### src/rtl/mem_arb_pkg.sv
// Shared types and default widths for the instruction/data memory bus arbiter.
package mem_arb_pkg;

  localparam int DEF_ADDR_W = 64;
  localparam int DEF_DATA_W = 64;

  typedef enum logic [1:0] {
    IDLE  = 2'd0,
    ISSUE = 2'd1,
    WAIT  = 2'd2
  } state_t;

  typedef enum logic {
    OWN_INST = 1'b0,
    OWN_DATA = 1'b1
  } owner_t;

endpackage

### src/rtl/mem_bus_arbiter.sv
// Two-master arbiter (instruction fetch, data) onto a single memory port with
// one outstanding transaction, round-robin tie break and fetch-abort support.
module mem_bus_arbiter
  import mem_arb_pkg::*;
#(
  parameter int ADDR_W = DEF_ADDR_W,
  parameter int DATA_W = DEF_DATA_W
) (
  input  logic                clock,
  input  logic                reset,
  input  logic                ib_req,
  input  logic [ADDR_W-1:0]   ib_addr,
  output logic                ib_ready,
  input  logic                ib_abort,
  output logic                ib_rvalid,
  output logic [DATA_W-1:0]   ib_rdata,
  input  logic                db_req,
  input  logic                db_we,
  input  logic [ADDR_W-1:0]   db_addr,
  input  logic [DATA_W-1:0]   db_wdata,
  input  logic [DATA_W/8-1:0] db_wstrb,
  output logic                db_ready,
  output logic                db_rvalid,
  output logic [DATA_W-1:0]   db_rdata,
  output logic                m_req,
  output logic                m_we,
  output logic [ADDR_W-1:0]   m_addr,
  output logic [DATA_W-1:0]   m_wdata,
  output logic [DATA_W/8-1:0] m_wstrb,
  input  logic                m_ready,
  input  logic                m_rvalid,
  input  logic [DATA_W-1:0]   m_rdata
);

  localparam int STRB_W = DATA_W / 8;

  state_t              state_reg;
  owner_t              owner_reg;
  owner_t              last_grant_reg;
  logic                drop_reg;
  logic                m_req_reg;
  logic                m_we_reg;
  logic [ADDR_W-1:0]   m_addr_reg;
  logic [DATA_W-1:0]   m_wdata_reg;
  logic [STRB_W-1:0]   m_wstrb_reg;
  logic                ib_rvalid_reg;
  logic                db_rvalid_reg;
  logic [DATA_W-1:0]   rdata_reg;

  logic grant_inst;
  logic grant_data;
  logic inst_pending;
  logic drop_now;

  // Acceptance must pulse in the same cycle the request is seen idle, so the
  // grant decode is combinational; everything else is registered.
  always_comb begin
    grant_inst = 1'b0;
    grant_data = 1'b0;
    if (!reset && state_reg == IDLE) begin
      if (ib_req && db_req) begin
        grant_data = (last_grant_reg == OWN_INST);
        grant_inst = (last_grant_reg == OWN_DATA);
      end else begin
        grant_inst = ib_req;
        grant_data = db_req;
      end
    end
  end

  assign inst_pending = (state_reg != IDLE) && (owner_reg == OWN_INST);
  assign drop_now     = drop_reg || (ib_abort && inst_pending);

  always_ff @(posedge clock) begin
    if (reset) begin
      state_reg      <= IDLE;
      owner_reg      <= OWN_INST;
      last_grant_reg <= OWN_INST;
      drop_reg       <= 1'b0;
      m_req_reg      <= 1'b0;
      m_we_reg       <= 1'b0;
      m_addr_reg     <= '0;
      m_wdata_reg    <= '0;
      m_wstrb_reg    <= '0;
      ib_rvalid_reg  <= 1'b0;
      db_rvalid_reg  <= 1'b0;
      rdata_reg      <= '0;
    end else begin
      ib_rvalid_reg <= 1'b0;
      db_rvalid_reg <= 1'b0;
      case (state_reg)
        IDLE: begin
          if (grant_inst || grant_data) begin
            owner_reg      <= grant_inst ? OWN_INST : OWN_DATA;
            last_grant_reg <= grant_inst ? OWN_INST : OWN_DATA;
            m_addr_reg     <= grant_inst ? ib_addr : db_addr;
            m_we_reg       <= grant_data && db_we;
            m_wdata_reg    <= grant_inst ? '0 : db_wdata;
            m_wstrb_reg    <= grant_inst ? '0 : db_wstrb;
            m_req_reg      <= 1'b1;
            drop_reg       <= grant_inst && ib_abort;
            state_reg      <= ISSUE;
          end
        end
        ISSUE: begin
          drop_reg <= drop_now;
          if (m_ready) begin
            m_req_reg <= 1'b0;
            state_reg <= WAIT;
          end
        end
        WAIT: begin
          drop_reg <= drop_now;
          if (m_rvalid) begin
            // An abort arriving alongside the response still suppresses it.
            rdata_reg     <= m_rdata;
            ib_rvalid_reg <= (owner_reg == OWN_INST) && !drop_now;
            db_rvalid_reg <= (owner_reg == OWN_DATA);
            drop_reg      <= 1'b0;
            state_reg     <= IDLE;
          end
        end
        default: state_reg <= IDLE;
      endcase
    end
  end

  assign ib_ready  = grant_inst;
  assign db_ready  = grant_data;
  assign ib_rvalid = ib_rvalid_reg;
  assign db_rvalid = db_rvalid_reg;
  assign ib_rdata  = rdata_reg;
  assign db_rdata  = rdata_reg;
  assign m_req     = m_req_reg;
  assign m_we      = m_we_reg;
  assign m_addr    = m_addr_reg;
  assign m_wdata   = m_wdata_reg;
  assign m_wstrb   = m_wstrb_reg;

endmodule
### config.mk
export PLATFORM = ihp-sg13g2
export DESIGN_NAME = mem_bus_arbiter
export DESIGN_NICKNAME = d
export VERILOG_FILES = /design/src/rtl/mem_arb_pkg.sv /design/src/rtl/mem_bus_arbiter.sv
export SDC_FILE = /design/constraint.sdc
export NUM_CORES = 1
export LEC_CHECK = 0
export BUFFER_PORTS_ARGS = -buffer_cell sg13g2_buf_2
export CELL_PAD_IN_SITES_DETAIL_PLACEMENT = 2
export CELL_PAD_IN_SITES_GLOBAL_PLACEMENT = 2
export CORE_ASPECT_RATIO = 0.9
export CORE_UTILIZATION = 29
export DETAILED_ROUTE_END_ITERATION = 16
export HOLD_SLACK_MARGIN = 0.12
export PLACE_DENSITY_LB_ADDON = 0.2
export SLEW_MARGIN = 20
export SYNTH_ARGS = -nofsm -noshare
export SYNTH_HDL_FRONTEND = slang
export SYNTH_SLANG_ARGS = --single-unit
### constraint.sdc
create_clock -name clock -period 1.96 [get_ports clock]
set_clock_uncertainty 0.15 [all_clocks]
set_input_delay 0.588 -clock clock [delete_from_list [all_inputs] [get_ports clock]]
set_output_delay 0.588 -clock clock [all_outputs]
set_load 0.005 [all_outputs]
# [Word-level counts from Yosys, hierarchy flattened]
# Cells that the tools add are included.
[totals] ff_bits=208 latch_bits=0 mem_bits_rw=0 mem_bits_ro=0 input_bits=272 output_inout_bits=270 wordCells=58 memories=0
[op_classes] add_sub_neg=0 mul=0 div_mod_pow=0 n_lt_le_gt_ge=0 eq_ne=5 shift=0 n_mux=18 bitwise_logic=3 n_reduce_logical=21
[ops] op="64-bit two-way mux" count=2
[ops] op="1-bit two-way mux" count=9
[ops] op="8-bit two-way mux" count=1
[ops] op="1-bit logical AND" count=7
[ops] op="2-bit two-way mux" count=3
[ops] op="2-bit one-hot mux with 3 select lines" count=1
[ops] op="2-bit AND reduction" count=3
[ops] op="3-bit AND reduction" count=2
[ops] op="2-bit != test, second input constant" count=2
[ops] op="2-bit nonzero test" count=2
[ops] op="1-bit inverter" count=3
[ops] op="1-bit one-hot mux with 3 select lines" count=1
[ops] op="3-bit nonzero test" count=1
[ops] op="3-bit OR reduction" count=1
[ops] op="2-bit by 1-bit == test with 1-bit output, second input constant" count=1
[ops] op="2-bit == test, second input constant" count=1
[ops] op="1-bit logical NOT" count=2
[ops] op="2-bit logical NOT" count=1
[ops] op="1-bit logical OR" count=2
[ops] op="2-bit by 1-bit != test with 1-bit output, second input constant" count=1
[ops] op="1-bit one-hot mux with 2 select lines" count=1

# [Depth between registers and ports, before layout]
# Gate-level depths: netlist of the first run.
[logic_depth] word_depth=6 depth_mapped=9 mapped_depth_nobuf=5

# [Least setup slack after synthesis of the first run]
# OpenSTA, ideal clock, no wires.
[synth_path] kind="input -> output" start="input reset" end="output db_ready" t_arrival_ps=1078 required_time_ps=1222 slack_ps=144 cell_stages=5 path_buffers=3 cell_sequence="buf_4 > nor3_2 > and3_1 > buf_2 > buf_2"
[synth_via] elab_chain_cells=3
[synth_rtl] element="start, declared" line_no="mem_bus_arbiter.sv:10" rtl="input logic reset,"
[synth_rtl] element="1-bit logical NOT" line_no="mem_bus_arbiter.sv:60" rtl="if (!reset && state_reg == IDLE) begin"
[synth_rtl] element="1-bit logical AND" line_no="mem_bus_arbiter.sv:60"
[synth_rtl] element="1-bit two-way mux" line_no="mem_bus_arbiter.sv:60"
[synth_rtl] element="end, declared" line_no="mem_bus_arbiter.sv:22" rtl="output logic db_ready,"
# Every way passes these cells.

# [Final worst setup path of the first run]
# Same ends and word-level chain as after synthesis.

==> results of run 1 <==
## cells by family after synthesis
| logic type | after synthesis | synth area share |
|---|---|---|
| simple gates | 284 | 0.120 |
| buf+inv | 220 | 0.113 |
| compound gates | 276 | 0.181 |
| xor+xnor | 1 | 0.000833 |
| other cells | 1 | 0.000416 |
| flops | 208 | 0.585 |
## per-stage QoR
| step | TNS [ns] | instance area (sq um) |
|---|---|---|
| after detailed placement | -1.15 | 23500 |
| after floorplan | 0 | 18900 |
| after global placement | 0 | 23500 |
| after CTS | 0 | 24900 |
| final | 0 | 25000 |
| after global routing | 0 | 25000 |
## worst paths after layout
kind | start | end | depth (start not counted)
min reg2reg | drop_reg | ib_rvalid | 1
min | drop_reg | ib_rvalid | 1
max | reset | db_ready | 5
max reg2reg | state_reg[1] | m_addr[59] | 9
## routing by layer
metal	vias up	global-route usage	wire (um)
Metal1	4814	-	-
Metal2	4260	0.229	31600
Metal3	90	0.146	25600
Metal4	0	0	749
Metal5	-	0	0
## repair_timing
action	in CTS	in global routing
pin swaps	2	2
setup buffers	4	0
gates cloned	0	0
hold buffers	0	0
endpoints found under the hold margin	0	0
setup endpoints to repair	1	2
gates resized for setup	0	2
## area by class of cell
class | count | area, sq um
tie cells | 208 | 1510
clock buffers | 33 | 1390
inverters | 69 | 388
multi-input cells | 561 | 5270
fillers | 4061 | 34500
flip-flops and latches | 208 | 10200
repair buffers | 679 | 6210
## power by group through the flow
stage / clock network (mW) / logic, mW / registers, mW
2_1_floorplan: 0 / 0.445 / 6.12
3_3_place_gp: 0 / 0.925 / 6.13
3_5_place_dp: 0 / 0.945 / 6.14
4_1_cts: 3.58 / 0.951 / 6.09
5_1_grt: 3.75 / 1.05 / 6.10
6_report: 3.52 / 0.948 / 6.09
## cells in the final DEF (no fill, tap or decap)
cell | synthesis | layout
sg13g2_tiehi | 1 | 208
sg13g2_nand2b_1 | 3 | 3
sg13g2_buf_1 | 96 | 102
sg13g2_a221oi_1 | 65 | 65
sg13g2_nor3_2 | 1 | 1
sg13g2_nand2_1 | 196 | 196
sg13g2_or2_1 | 1 | 1
sg13g2_a21oi_2 | 30 | 30
sg13g2_nor4_1 | 1 | 1
sg13g2_buf_8 | 10 | 16
sg13g2_buf_4 | 16 | 13
sg13g2_xnor2_1 | 1 | 1
sg13g2_inv_1 | 68 | 68
sg13g2_o21ai_1 | 4 | 4
sg13g2_a22oi_1 | 75 | 75
sg13g2_inv_8 | 1 | 1
sg13g2_buf_16 | 4 | 28
sg13g2_dfrbpq_1 | 208 | 208
sg13g2_a21o_1 | 2 | 2
sg13g2_nor2_1 | 77 | 77
sg13g2_buf_2 | 25 | 553
sg13g2_and3_1 | 1 | 1
sg13g2_and2_1 | 1 | 1
sg13g2_nor2b_1 | 2 | 2
sg13g2_nand3_1 | 1 | 1
sg13g2_a21oi_1 | 100 | 100
==> results.txt, run 1 <==
* Result of the run: completed
- Post-layout net count: 2030
* Average vias per placed instance: 5.21
- Die X: 293 um
- Final standard cell count with taps included and fillers excluded: 1758
* Final Worst Setup Slack: 0.0578 ns
- Pins over their fanout limit: 0
- Crit end category: output pin
- Number of nets with antenna violations after detailed routing: 0
- The congestion estimate from routability-driven global placement came to 0.597.
- Switching power share of the total: 0.176
- Wire length of the first global-routing pass: 82.6 mm
- For the worst setup path, the data required time is 1.22 ns.
- Sequential share of power: 0.577
- The slowest stage of the critical path belongs to the cell sg13g2_and3_1.
- Well Taps: 0
* Clock Latency Late Sink: 0.30 ns
* Power per Cell Area: 423 nW/um^2
- Relative to the synthesized area, the layout overhead comes to 43.2%.
- Avg Cell Area, Syn: 17.6 sq um
- In this design, the stage delay of the slowest critical-path cell is 0.19 ns.
- I/O pin total: 542
* Worst-Margin Slew: 0.363 ns
- The initial antenna violation count came to 0.
* Proportion of power drawn by combinational gates: 0.090
* Antenna diode count: 0
* CTS Buffer Depth: 3
* Max-cap violation count: 0
- Input and output buffers added on the ports amount to 541.
- Floorplan core area: 59400 sq um
- The worst path needs 1.90 ns of the cycle, external delays included.
- Max Clock Freq: 0.526 GHz
- Hpwl dp: 49.1 mm
- Headroom to the max-slew limit: 0.855
- Synthesis inferred 208 register bits.
* Clock tree from TritonCTS: built
* Clock tree root buffer cell: sg13g2_buf_8
* Count of unique library cells instantiated by Yosys: 26
- The die covers 78500 sq um.
- The min-delay analysis places its worst path in the category reg -> reg.
- Cell Count Post-Placement: 1721
- Buf/Inv on CP: 3
* Most common cell in the synthesized netlist: sg13g2_dfrbpq_1
- Cell type group with the largest total delay on the critical path: buffers and inverters
* Top cell types by occurrence after synthesis: 208 x sg13g2_dfrbpq_1, 196 x sg13g2_nand2_1, 100 x sg13g2_a21oi_1, 96 x sg13g2_buf_1, 77 x sg13g2_nor2_1
- Initial DRC count: 470
- For this run, design rule violations remaining after detail routing come to 0.
* Overall fraction of global-route tracks in use: 0.0920
- Measured on the finished design, the core utilization comes to 0.420.
- Of the cells placed in the final design, the portion with a size suffix greater than 1 is 0.365.
- Internal Pwr Total: 8.70 mW
- Vias in the first global route: 10287
- Yosys Warn Count: 1
* Register-to-register path setup slack: 0.27 ns
- Critical Path Start Type: primary input
- Of the post-synthesis cell area, the dominant cell type holds 0.585.
* Setup violators final: 0
- Number of sinks on the clock net: 208
* Total vias in the final route: 9164
- Worst ir drop on vdd: 0.00772 V
- The analysis attributes to cell leakage a power of 2250 nW.
- Number of buffers created by CTS: 31
* Slew Viols, Final: 0
- First-pass detailed-route iteration total: 4
- Traced cell by cell, the critical path runs through buf_4, nor3_2, buf_1, and3_1, buf_2.
- Final WL: 58.0 mm
* Post-synthesis sequential area ratio: 0.585
- At the placement stage, the worst setup path has a slack of -0.0810 ns.
- In this run the cell area of the synthesized design comes to 17400 sq um.
* H-tree levels: 2
- Die extent in y: 268 um
- Final hold vios: 0
- sg13g2_dfrbpq_1 takes more of the synthesized area than any other cell.
* Synthesized instance count: 990
* Synth Flop Type: sg13g2_dfrbpq_1
* Startpoint-to-endpoint class of the critical path: in -> out
- Largest cells by area after synthesis: sg13g2_dfrbpq_1 58%, sg13g2_nand2_1 8.2%, sg13g2_a221oi_1 5.4%
- Data arrives at the worst endpoint at 1.16 ns.
* Period utilization: 0.971
- Wire length per cell: 33.0 um
* Maximum number of pins on one net before global-route repair: 9
- The total overflow left after global routing is 0.
- After clock tree synthesis, the clock-pin slew on the worst setup and hold paths is 0.03 ns.
- Overall power consumption after layout is estimated at 10.6 mW.
* Rows: 61
* Portion of total power attributed to the clock network: 0.334
* Switching power of the nets: 1.86 mW
- Crit Path Max Fanout: 4
* Initial core utilization: 0.293
- Worst hold slack across all endpoints: 0.133 ns
- Unrepaired setup endpoints after global routing: false
No activity file was read; power rests on OpenSTA's default activity.
==> inputs of run 2 (changes only) <==
--- a/config.mk
+++ b/config.mk
@@ -5,12 +5,12 @@
 export SDC_FILE = /design/constraint.sdc
 export NUM_CORES = 1
 export LEC_CHECK = 0
-export BUFFER_PORTS_ARGS = -buffer_cell sg13g2_buf_2
 export CELL_PAD_IN_SITES_DETAIL_PLACEMENT = 2
 export CELL_PAD_IN_SITES_GLOBAL_PLACEMENT = 2
 export CORE_ASPECT_RATIO = 0.9
-export CORE_UTILIZATION = 29
+export CORE_UTILIZATION = 38
 export DETAILED_ROUTE_END_ITERATION = 16
+export DONT_BUFFER_PORTS = 1
 export HOLD_SLACK_MARGIN = 0.12
 export PLACE_DENSITY_LB_ADDON = 0.2
 export SLEW_MARGIN = 20
==> run 2 against run 1 <==
Against the previous run: core utilization rose by 1.8 points; setup slack improved by 0.12 ns; critical endpoint is now ib_ready; maximum frequency up 6.7%; sequential cell count stayed put; sequential share of layout area grew 11 points; critical path depth is 1 lower; sequential power up 1%; highest routed layer unchanged; routed wire length fell by 18%; largest power group unchanged; clock power hardly changed; first-iteration DRC count fell by 8.1%.
==> results.txt, run 2 (synthesis gave the netlist of run 1 again) <==
- Of the total power, the share spent switching nets is 0.165.
* Cell Count Post-Placement: 1151
- Share of the core filled with cells in the final layout: 0.438
- Broken down by cell family, the worst path's largest delay share belongs to simple AND/OR/NAND/NOR gates.
- Clock latency on the worst-skew pair, taken at its later pin, is 0.30 ns.
- CTS hold repair buffers: 0
- The number of hold-slack violations in the final timing report is 0.
- Across all register-to-register paths, the minimum setup slack is 0.34 ns.
- Proportion of power drawn by combinational gates: 0.049
- The critical path goes through nor3_2, nand3_1, buf_2, inv_8.
- The tree is rooted in a sg13g2_buf_8.
* Post-layout net count: 1458
- Wire length per cell: 39.9 um
- The worst path in the final design needs a cycle of 1.78 ns, including I/O delays and setup.
* Post-detailed-route DRC marker count: 0
* Standby leakage power: 1650 nW
* Max-cap violation count: 0
- Summed over all nets, the switching power comes to 1.68 mW.
- Of all nets on the critical path, the largest fanout is 208.
* Worst min-delay path endpoint: ib_rvalid
- Rows: 53
* Buf/Inv on CP: 2
- Min-Delay Path Depth: 1
- Clock transition time at the flip-flop clock pins of the worst setup and hold paths: 0.03 ns
- For the pin with the worst max-slew slack, the measured transition is 0.229 ns.
- The finished cells cover 19700 sq um.
- The first global-routing pass estimated 67.4 mm of wire.
- STA puts the critical path data required time at 1.22 ns.
- Filler Cells Inserted: 2927
- First-pass detailed-route iteration total: 4
* Sum of overflow across all layers after global routing: 0
- Number of nets with antenna violations after detailed routing: 0
* Power per Cell Area: 513 nW/um^2
- Hold_sp: drop_reg
* Die X: 261 um
- Result of the run: completed
- The max-fanout violation count came to 0.
- Overall die area: 62100 sq um
* Headroom to the max-slew limit: 0.909
- Setup violations remaining at the end of the flow were counted as 0.
- The largest single stage delay on the critical path is 0.14 ns.
- Based on the critical path, the design can be clocked at up to 0.561 GHz.
- Initial antenna violation count: 0
- Fraction of layout cells with a size suffix above 1: 0.0809
- Sequential share of power: 0.607
- The H-tree was split into 2 levels.
- Crit end category: output pin
- Average vias per placed instance: 6.07
- Initial core utilization: 0.386
- Total vias in the final route: 7196
* Routability congestion estimate: 0.598
- Cell Area, Placed: 18300 sq um
- Number of buffers created by CTS: 31
- Clock tree from TritonCTS: built
- Number of sinks on the clock net: 208
- Period utilization: 0.909
* Portion of total power attributed to the clock network: 0.344
- The finished layout holds 1186 standard cells, fillers aside.
* Layout overhead on the synthesized area: 13.3%
* Startpoint-to-endpoint class of the critical path: in -> out
- Worst ir drop on vdd: 0.00705 V
- In this run the critical register-to-register path is captured at m_addr[3].
* Hpwl dp: 38.7 mm
* Overall fraction of global-route tracks in use: 0.0973
- The worst setup path is launched from a primary input.
- Cell with the largest stage delay on the worst path: sg13g2_nor3_2
- Unrepaired setup endpoints after global routing: true
* I/O pin total: 542
- The longest clock path from root to sink contains 3 buffers.
- Crit path from: reset
* Commonest cells after routing, fill and taps aside: 208 x sg13g2_dfrbpq_1, 208 x sg13g2_tiehi, 196 x sg13g2_nand2_1
* Final WL: 47.3 mm
* Antenna diode count: 0
- Entering global routing, the biggest net connects 209 pins.
* Floorplan core area: 45100 sq um
* Reg-to-reg critical path startpoint: state_reg[1]
* Initial DRC count: 432
- Worst hold path type: reg -> reg
- Gates resized during post-CTS repair numbered 0.
* Port Buffer Count: 0
* Internal Pwr Total: 8.45 mW
- The number of global-route vias before repair is 7841.
* R2R cell count: 9
- Tap insertion was completed with 0 tapcells.
- The final max-slew violation count came to 0.
- Die extent in y: 238 um
* Arrival @ worst endpoint: 1.04 ns
- Final total power: 10.1 mW
[run 2: power groups by stage]
stage | Sequential [mW] | Combinational, mW | Clock (mW)
final | 6.15 | 0.494 | 3.49
after CTS | 6.16 | 0.488 | 3.55
after global placement | 6.20 | 0.468 | 0
after floorplan | 6.12 | 0.445 | 0
after global routing | 6.17 | 0.566 | 3.69
after detailed placement | 6.21 | 0.486 | 0
[run 2: through the flow]
step | hold WS (ns) | setup slack (ns) | setup TNS (ns)
after floorplan | 0.102 | 0.144 | 0
after global placement | 0.132 | 0.0307 | 0
after detailed placement | 0.140 | -0.0455 | -0.144
after CTS | 0.150 | 0.117 | 0
after global routing | 0.158 | -0.0623 | -0.105
final | 0.137 | 0.177 | 0
[run 2: worst max-delay path by stage]
stage / end / depth (start not counted)
6_report: ib_ready / 4
5_1_grt: ib_ready / 4
4_1_cts: ib_ready / 4
3_5_place_dp: m_wdata[58] / 6
3_3_place_gp: m_wdata[56] / 6
2_1_floorplan: db_ready / 5
[run 2: what timing repair did]
action / CTS / global route
setup endpoints to repair: 0 / 2
hold endpoints to repair: 0 / 0
setup buffers: 0 / 2
[run 2: cell type report]
class	count	area, sq um	share of cell area
Timing Repair Buffer	107	992	0.0503
Inverter	69	388	0.0197
Multi-Input combinational cell	561	5270	0.267
Tie cell	208	1510	0.0765
Clock buffer	33	1390	0.0703
Sequential cell	208	10200	0.516
[run 2: worst register-to-register path, stage delays in order, from the launching register on]
cell and delay [ns]:
sg13g2_dfrbpq_1 0.27, sg13g2_nor3_2 0.09, sg13g2_nand3_1 0.05, sg13g2_buf_2 0.11
sg13g2_buf_1 0.08, sg13g2_buf_1 0.14, sg13g2_buf_1 0.18, sg13g2_buf_1 0.18
sg13g2_nand2_1 0.10, sg13g2_a221oi_1 0.13
[run 2: routing by layer]
metal | routed length [um] | global-route usage | part of all wire
Metal5 | 0 | 0 | 0
Metal4 | 818 | 0.00111 | 0.017
Metal3 | 21200 | 0.154 | 0.45
Metal2 | 25300 | 0.244 | 0.54
==> inputs of run 3 (changes only) <==
--- a/config.mk
+++ b/config.mk
@@ -8,7 +8,7 @@
 export CELL_PAD_IN_SITES_DETAIL_PLACEMENT = 2
 export CELL_PAD_IN_SITES_GLOBAL_PLACEMENT = 2
 export CORE_ASPECT_RATIO = 0.9
-export CORE_UTILIZATION = 38
+export CORE_UTILIZATION = 34
 export DETAILED_ROUTE_END_ITERATION = 16
 export DONT_BUFFER_PORTS = 1
 export HOLD_SLACK_MARGIN = 0.12
==> constraint.sdc (replaced) <==
create_clock -name clock -period 1.6 [get_ports clock]
set_clock_uncertainty 0.15 [all_clocks]
set_input_delay 0.48 -clock clock [delete_from_list [all_inputs] [get_ports clock]]
set_output_delay 0.48 -clock clock [all_outputs]
set_load 0.005 [all_outputs]
==> run 3 against run 2 <==
Against the previous run: the run now ends with setup timing unresolved; die area increased by 10%; via count is 6.6% higher; sequential power rose by 22%; worst hold slack lost 0.034 ns; sequential cell count is the same; non-clock buffer count rose by 91; largest cell class unchanged.
==> results.txt, run 3 (synthesis gave the netlist of run 1 again) <==
- Result of the run: complete, but fails checks
- The final reports fail on setup timing.
- Most frequent standard cell in the layout excluding fill and tap cells: sg13g2_tiehi
- The min-delay analysis places its worst path in the category in -> reg.
- Floorplan core area: 50400 sq um
* Number of nets with antenna violations after detailed routing: 0
- Detailed placement ended at an HPWL of 39.4 mm.
- Period utilization: 1.02
- Port Buffer Count: 0
* Number of buffers created by CTS: 31
- From left edge to right edge, the die measures 274 um.
- The initial antenna violation count came to 0.
* Share of the core filled with cells in the final layout: 0.427
- Power per Cell Area: 589 nW/um^2
- Commonest cells after routing, fill and taps aside: 208 x sg13g2_tiehi, 206 x sg13g2_dfrbpq_1, 196 x sg13g2_nand2_1
- The tree is rooted in a sg13g2_buf_8.
* Slew Viols, Final: 0
- Before antenna repair, the detailed router went through 4 iterations.
- The analysis attributes to cell leakage a power of 1910 nW.
* Max-cap violation count: 0
- CTS Buffer Depth: 3
- The worst setup path is of the in -> out kind.
* Min cycle time layout: 1.64 ns
- I/O pin total: 542
- Wire length of the first global-routing pass: 71.2 mm
- Global routing finished with a remaining overflow of 0.
- After detailed routing, the wire length on Metal2 is 27.5 mm.
* Unrepaired setup endpoints after global routing: true
- Sequential standard cell area: 10200 sq um
* Rows: 56
- Fraction of layout cells with a size suffix above 1: 0.117
* Clock Latency Late Sink: 0.30 ns
- The number of antenna diodes in the final layout is 0.
* Cell with the largest stage delay on the worst path: sg13g2_and3_2
- Critical Path Start Type: primary input
- Entering global routing, the biggest net connects 209 pins.
- Number of sinks on the clock net: 208
- Post-detailed-route DRC marker count: 0
- After detailed routing, the number of vias per cell comes to 6.01.
* Layout overhead on the synthesized area: 23.4%
- Across the VDD grid, the largest voltage drop is 0.0146 V.
- Routability congestion estimate: 0.607
* Filler Cells Inserted: 3231
- Setup violators final: 2
- The die covers 68400 sq um.
- Clock tree from TritonCTS: built
- After detailed routing, the Metal4 layer carries 818 um of wire.
* Area of the multi-input gates: 5280 sq um
* Final total power: 12.7 mW
- Post-layout net count: 1549
* Max Clock Freq: 0.610 GHz
* Die extent in y: 250 um
- Arrival @ worst endpoint: 1.01 ns
* Final standard cell count with taps included and fillers excluded: 1277
* Well Taps: 0
* Total vias in the final route: 7674
- Of all nets on the critical path, the largest fanout is 208.
- Headroom to the max-slew limit: 0.920
- Cells along the critical path: nor3_2, buf_1, and3_2, buf_8
- H-tree levels: 2
- Final Worst Setup Slack: -0.0388 ns
- Pins over their fanout limit: 0
- For the pin with the worst max-slew slack, the measured transition is 0.201 ns.
- Final WL: 50.3 mm
* Vias in the first global route: 8278
- Initial core utilization: 0.346
- Dividing the detail-routed wire length by the instance count gives 39.4 um.
* Clock transition time at the flip-flop clock pins of the worst setup and hold paths: 0.03 ns
- Data required time of the critical path: 0.97 ns
- The number of hold-slack violations in the final timing report is 0.
- Worst hold slack across all endpoints: 0.103 ns
- Once placement completed, the tool counted placed cells totaling 1175.
- Initial DRC count: 385
- Crit end category: output pin
* Metal3 Routed Length: 21.9 mm
* Max incr delay on CP: 0.15 ns
- Overall fraction of global-route tracks in use: 0.0927
## run 3: cell count changes in the layout (fill, tap and decap cells not counted), moves of 2 or more
cell / change
sg13g2_buf_4: +17
sg13g2_buf_2: +14
sg13g2_buf_8: +14
sg13g2_dlygate4sd3_1: +63
sg13g2_buf_16: +4
sg13g2_dfrbpq_2: +2
sg13g2_dfrbpq_1: -2
sg13g2_buf_1: -21
## run 3: metal layers
| layer | up-vias | track usage | part of all wire |
|---|---|---|---|
| Metal1 | 3844 | - | - |
| Metal4 | 2 | 0.00166 | 0.016 |
| Metal5 | - | 0 | 0.00040 |
| Metal3 | 108 | 0.145 | 0.44 |
| Metal2 | 3720 | 0.234 | 0.55 |
## run 3: final timing paths
check | startpoint | to | slack [ns] | cells after the start
max reg2reg | state_reg[1] | db_rdata[61] | 0.16 | 7
min | reset | m_addr[20] | 0.10 | 1
min reg2reg | drop_reg | ib_rvalid | 0.14 | 1
max | reset | db_ready | -0.04 | 4
## run 3: through the flow
stage | cell area, sq um | setup TNS, ns | setup slack (ns)
after floorplan | 18900 | 0 | 0.000169
after global placement | 19000 | -5.89 | -0.0903
after CTS | 21100 | -0.0158 | -0.0158
final | 21500 | -0.0635 | -0.0388
after detailed placement | 19000 | -3.34 | -0.0729
after global routing | 21500 | -0.907 | -0.258
## run 3: power by group
group,internal [mW],switching (mW)
Combinational,0.416,0.424
Sequential,7.37,0.166
Clock,2.76,1.54
## run 3: area by class of cell
type,count,area share
sequential,208,0.474
multi-input combinational,561,0.245
timing repair buffer,198,0.128
tie,208,0.0702
clock buffer,33,0.0645
inverter,69,0.0180
## run 3: worst max-delay path, delay by kind of cell
kind | cells | cell delay [ns]
AND/OR/NAND/NOR | 2 | 0.29
buffers and inverters | 2 | 0.20
## run 3: what timing repair did
action | in CTS | in global routing
setup endpoints to repair | 2 | 148
setup buffers | 6 | 4
gates cloned | 0 | 0
gates resized for setup | 3 | 10
hold buffers | 44 | 19
endpoints found under the hold margin | 44 | 19
pin swaps | 2 | 4
